$ cat src/rtl/fetch_unit.sv
// fetch_unit: RV32I instruction fetch stage. Owns the PC, issues in-order word
// requests over a req/gnt/rvalid interface, queues returned instructions with
// their PCs toward ID, and flushes all younger state on an EX redirect.
module fetch_unit #(
  parameter logic [31:0] RESET_PC = 32'h0000_0000,
  parameter int unsigned DEPTH    = 4
) (
  input  logic        clk,
  input  logic        rst_n,
  input  logic        redirect_i,
  input  logic [31:0] redirect_pc_i,
  output logic        imem_req_o,
  output logic [31:0] imem_addr_o,
  input  logic        imem_gnt_i,
  input  logic        imem_rvalid_i,
  input  logic [31:0] imem_rdata_i,
  output logic        if_valid_o,
  output logic [31:0] if_pc_o,
  output logic [31:0] if_instr_o,
  input  logic        if_ready_i
);

  localparam int unsigned PW = $clog2(DEPTH);
  localparam int unsigned CW = PW + 1;
  localparam int unsigned DW = PW + 2;
  localparam logic [31:0] RESET_PC_A = {RESET_PC[31:2], 2'b00};

  logic [31:0]      fetch_pc;
  logic [31:0]      pc_q    [DEPTH];
  logic [31:0]      instr_q [DEPTH];
  logic [DEPTH-1:0] filled_q;
  logic [PW-1:0]    head_ptr;
  logic [PW-1:0]    fill_ptr;
  logic [PW-1:0]    alloc_ptr;
  logic [CW-1:0]    occ_cnt;
  logic [CW-1:0]    pend_cnt;
  logic [DW-1:0]    drop_cnt;
  logic             req_q;

  logic             grant;
  logic             pop;
  logic             resp_fill;
  logic             resp_drop;
  logic [CW-1:0]    occ_nxt;
  logic [DW-1:0]    drop_flush;

  always_comb begin
    imem_req_o  = req_q;
    imem_addr_o = fetch_pc;
    if_valid_o  = filled_q[head_ptr];
    if_pc_o     = filled_q[head_ptr] ? pc_q[head_ptr]    : '0;
    if_instr_o  = filled_q[head_ptr] ? instr_q[head_ptr] : '0;
  end

  always_comb begin
    grant      = req_q & imem_gnt_i;
    pop        = filled_q[head_ptr] & if_ready_i;
    resp_fill  = imem_rvalid_i & (drop_cnt == '0);
    resp_drop  = imem_rvalid_i & (drop_cnt != '0);
    occ_nxt    = occ_cnt + CW'(grant) - CW'(pop);
    drop_flush = drop_cnt + DW'(pend_cnt) + DW'(grant) - DW'(imem_rvalid_i);
  end

  // Slot payload only; validity is tracked by filled_q, so no reset is needed.
  always_ff @(posedge clk) begin
    if (!redirect_i) begin
      if (grant)     pc_q[alloc_ptr]   <= fetch_pc;
      if (resp_fill) instr_q[fill_ptr] <= imem_rdata_i;
    end
  end

  // req is registered from next-cycle occupancy so it never depends on inputs.
  always_ff @(posedge clk or negedge rst_n) begin
    if (!rst_n) begin
      fetch_pc  <= RESET_PC_A;
      req_q     <= 1'b0;
      filled_q  <= '0;
      head_ptr  <= '0;
      fill_ptr  <= '0;
      alloc_ptr <= '0;
      occ_cnt   <= '0;
      pend_cnt  <= '0;
      drop_cnt  <= '0;
    end else if (redirect_i) begin
      fetch_pc  <= redirect_pc_i & 32'hFFFF_FFFC;
      req_q     <= 1'b1;
      filled_q  <= '0;
      head_ptr  <= '0;
      fill_ptr  <= '0;
      alloc_ptr <= '0;
      occ_cnt   <= '0;
      pend_cnt  <= '0;
      drop_cnt  <= drop_flush;
    end else begin
      req_q    <= (occ_nxt < CW'(DEPTH));
      occ_cnt  <= occ_nxt;
      pend_cnt <= pend_cnt + CW'(grant) - CW'(resp_fill);
      if (grant) begin
        alloc_ptr <= alloc_ptr + PW'(1);
        fetch_pc  <= fetch_pc + 32'd4;
      end
      if (resp_fill) begin
        filled_q[fill_ptr] <= 1'b1;
        fill_ptr           <= fill_ptr + PW'(1);
      end
      if (resp_drop) drop_cnt <= drop_cnt - DW'(1);
      if (pop) begin
        filled_q[head_ptr] <= 1'b0;
        head_ptr           <= head_ptr + PW'(1);
      end
    end
  end

endmodule

$ cat config.mk
export PLATFORM = ihp-sg13g2
export DESIGN_NAME = fetch_unit
export DESIGN_NICKNAME = d
export VERILOG_FILES = /design/src/rtl/fetch_unit.sv
export SDC_FILE = /design/constraint.sdc
export NUM_CORES = 1
export LEC_CHECK = 0
export ABC_AREA = 1
export BUFFER_PORTS_ARGS = -buffer_cell sg13g2_buf_2
export CORE_MARGIN = 18
export CORE_UTILIZATION = 25
export DETAILED_ROUTE_END_ITERATION = 10
export HOLD_SLACK_MARGIN = 0.1
export PLACE_DENSITY = 0.47
export SKIP_CTS_REPAIR_TIMING = 1
export SLEW_MARGIN = 5
export SYNTH_ARGS = -nofsm -noshare
export SYNTH_HDL_FRONTEND = slang
export SYNTH_SLANG_ARGS = --single-unit
export TNS_END_PERCENT = 50
$ cat constraint.sdc
create_clock -name clk -period 5.6 [get_ports clk]
set_input_delay 0.28 -clock clk [delete_from_list [all_inputs] [get_ports clk]]
set_output_delay 0.28 -clock clk [all_outputs]
set_load 0.05 [all_outputs]
==> run_results.csv <==
group,metric,value,unit
synthesis,yosysSeqAreaShare,0.601,
clocking,cts_max_level,3,
synthesis,synthCells,1437,
synthesis,synth_warnings,1,
worst_setup_path,slowest_delay,0.36,ns
synthesis,yosysTopAreaCell,"dfrbpq_1",
power_and_ir_drop,p_per_area,218,nW/um^2
drt,metal3_length,27.2,mm
worst_setup_path,cp-end-kind,"flop",
power_and_ir_drop,p_comb_frac,0.129,
power_and_ir_drop,p_int,0.00519,W
die,chipWidth,348,um
sta,slew_headroom,0.808,
status,status,"completed",
placement,place_hpwl,42.6,mm
worst_setup_path,crit_chain,"nand2_2, nor3_2, nand4_1, nor3_2, nand4_1, nor3_2, nand4_1, nor3_2, nand4_1, nor3_2, nand3_1, nand2_1, nand3_1, nand2_1",
die,num_rows,82,
sta,rsz0062_at_grt,"no",
sta,setup_viol,0,
worst_setup_path,critPathArrivalTime,3.03,ns
global_route,grt_pass1_wl,83.5,mm
worst_setup_path,cp_top_family,"simple AND/OR/NAND/NOR gates",
die,nWellTaps,0,
synthesis,synth_top_cell_area_share,0.601,
placement,place_area,27900,um^2
drt,top_layer_used,"Metal5",
global_route,grt_max_degree,9,
clocking,cts_tree,"done",
sta,hold_viol,0,
drt,wl_metal2,27.7,mm
cells_and_area,syn2layout_area_growth,23.7,%
drt,viasPerCell,5.74,
placement,globalplace.congestion,0.563,
power_and_ir_drop,seqPwrFrac,0.572,
drt,via_count,11100,
worst_setup_path,crit_type,"reg -> reg",
die,start_util,0.252,
sta,worst_pin_slew,0.481,ns
worst_setup_path,crit_buf_inv,0,
clocking,cts_buffers,47,
power_and_ir_drop,ir_drop,2360,uV
sta,timing.fmax,0.348,GHz
sta,tns,0,ns
drt,wl_per_cell,28.7,um
global_route,grt_overflow,0,
worst_setup_path,cp_slowest_cell,"nand4_1",
sta,drv_fanout,0,
power_and_ir_drop,power.switching,0.00139,W
clocking,root_buffer,"buf_16",
cells_and_area,fin_area,30100,um^2
clocking,clk_latency,0.28,ns
clocking,cts_sinks,299,
flow_run,cap_violations,0,
synthesis,ys_seq_elements,299,
clocking,clockBufferDepth,3,
power_and_ir_drop,sw_frac_of_total,0.210,
synthesis,ys_dominant_reg_cell,"dfrbpq_1",
cells_and_area,nets,2000,
synthesis,synth_most_common_cell,"nand2_1",
worst_setup_path,crit_fanout,6,
drt,ant_nets,0,
min_path,hp-class,"in -> async",
die,die_h,348,um
die,ios,168,
global_route,track_usage,0.0591,
synthesis,ys_top_cells_by_count,"310 x nand2_1, 299 x dfrbpq_1, 280 x o21ai_1",
worst_setup_path,cp_common_cell,"nor3_2",
global_route,grt_pass1_vias,11700,
die,die_area,121000,um^2
cells_and_area,diodes,0,
drt,drt_iter0_drc,355,
worst_setup_path,crit_path_start_kind,"flop",
worst_setup_path,crit_required,5.75,ns
synthesis,syn_area,24400,um^2
power_and_ir_drop,p_clk_frac,0.299,
cells_and_area,drive_gt1_frac,0.117,
synthesis,yosys-top-cells-area,"dfrbpq_1 60%, o21ai_1 10%, nand2_1 9.2%",
drt,metal4_length,547,um
sta,clock_skew,0.00697,ns
placement,io_buffers,161,
die,core-area,96600,um^2
drt,drc_errors,0,
sta,drv_slew,0,
global_route,antenna_found_initial,0,
power_and_ir_drop,p_leak,4290,nW
sta,finalCriticalPeriod,2.87,ns
drt,drtPass1Iterations,5,
sta,period_share,0.513,
synthesis,syn_avg_cell_area,17.0,um^2
drt,wl,55.5,mm
synthesis,synth_cell_type_count,28,
clocking,path_clk_slew,0.03,ns
[cells in the final DEF, fill, tap and decap left out]
| cell | instances |
|---|---|
| nand2_1 | 310 |
| dfrbpq_1 | 299 |
| o21ai_1 | 280 |
| tiehi | 248 |
| buf_2 | 161 |
| a22oi_1 | 158 |
| buf_1 | 147 |
| inv_1 | 82 |
| a21oi_1 | 70 |
| buf_16 | 50 |
| nor2_1 | 28 |
| nand3_1 | 23 |
| xnor2_1 | 23 |
| nor3_1 | 6 |
| nand4_1 | 6 |
| xor2_1 | 5 |
| inv_2 | 5 |
| nor3_2 | 5 |
| nor2b_1 | 4 |
| nand2b_1 | 4 |
| tielo | 4 |
| and2_1 | 3 |
| mux2_1 | 2 |
| nand2_2 | 2 |
| nor2_2 | 2 |
| and3_1 | 1 |
| a21o_1 | 1 |
| inv_4 | 1 |
| nand3b_1 | 1 |
[metrics by stage]
| stage | hold slack [ns] | instances | setup WS (ns) | total power [W] | util |
|---|---|---|---|---|---|
| floorplan | 0.268 | 1687 | 3.13 | 0.00436 | - |
| global placement | 0.278 | 1881 | 2.78 | 0.00462 | 0.289 |
| detailed placement | 0.282 | 1881 | 2.73 | 0.00464 | 0.289 |
| CTS | 0.162 | 1931 | 2.64 | 0.00663 | 0.312 |
| global route | 0.172 | 1931 | 2.40 | 0.00684 | 0.312 |
| finish | 0.220 | 1931 | 2.73 | 0.00658 | 0.312 |
[power groups by stage]
stage	combinational (W)	clock, W	sequential (W)
after floorplan	0.000579	0	0.00379
after global placement	0.000838	0	0.00378
after detailed placement	0.000849	0	0.00379
after CTS	0.000854	0.00201	0.00377
after global routing	0.000955	0.00208	0.00380
final	0.000848	0.00197	0.00377
[state kept, by name (all words and copies together) (netlist names)]
name	cells
occ_cnt	3
instr_q	128
imem_req_o	1
drop_cnt	4
imem_addr_o	30
fill_ptr	2
alloc_ptr	2
head_ptr	2
pend_cnt	3
filled_q	4
pc_q	120
[routing by layer]
metal,vias up,global-route usage
Metal1,5911,-
Metal2,5049,0.132
Metal3,111,0.106
Metal4,5,0
Metal5,-,0
[final cells by class]
type,instances,area [um^2]
clock buffers,50,2270
multi-input cells,934,8380
repair buffers,308,2530
fillers,6369,66400
inverters,88,494
tie cells,252,1830
flip-flops and latches,299,14600
[worst paths after layout]
path                                                 start                     endpoint  slack, ns  depth (start not counted)
worst max-delay path            imem_addr_o[3]$_DFFE_PN0P_  imem_addr_o[31]$_DFFE_PN0P_       2.73                         14
worst min-delay path                                 rst_n  imem_addr_o[15]$_DFFE_PN0P_       0.22                          1
worst max register to register  imem_addr_o[3]$_DFFE_PN0P_  imem_addr_o[31]$_DFFE_PN0P_       2.73                         14
worst min register to register       pc_q[2][17]$_DFFE_PP_        pc_q[2][17]$_DFFE_PP_       0.29                          2
max in group asynchronous                            rst_n      drop_cnt[2]$_DFFE_PN0P_       4.60                          4
min in group clk                                redirect_i         occ_cnt[0]$_DFF_PN0_       0.22                          2
[cell families after synthesis]
| logic type | after synthesis | share of synthesized area |
|---|---|---|
| AND/OR/NAND/NOR | 395 | 0.124 |
| XOR/XNOR | 28 | 0.0167 |
| AO/OA/AOI/OAI | 509 | 0.201 |
| buffers and inverters | 202 | 0.0545 |
| flip-flops | 299 | 0.601 |
| multiplexers | 2 | 0.00149 |
| other | 2 | 0.000596 |
[worst register-to-register path: stages, from the launching register on]
cell	delay, ns
dfrbpq_1	0.24
nand2_2	0.10
nor3_2	0.13
nand4_1	0.26
nor3_2	0.17
nand4_1	0.28
nor3_2	0.20
nand4_1	0.29
nor3_2	0.23
nand4_1	0.36
nor3_2	0.19
nand3_1	0.14
nand2_1	0.05
nand3_1	0.07
nand2_1	0.04
Power figures use the tool's default switching activity.
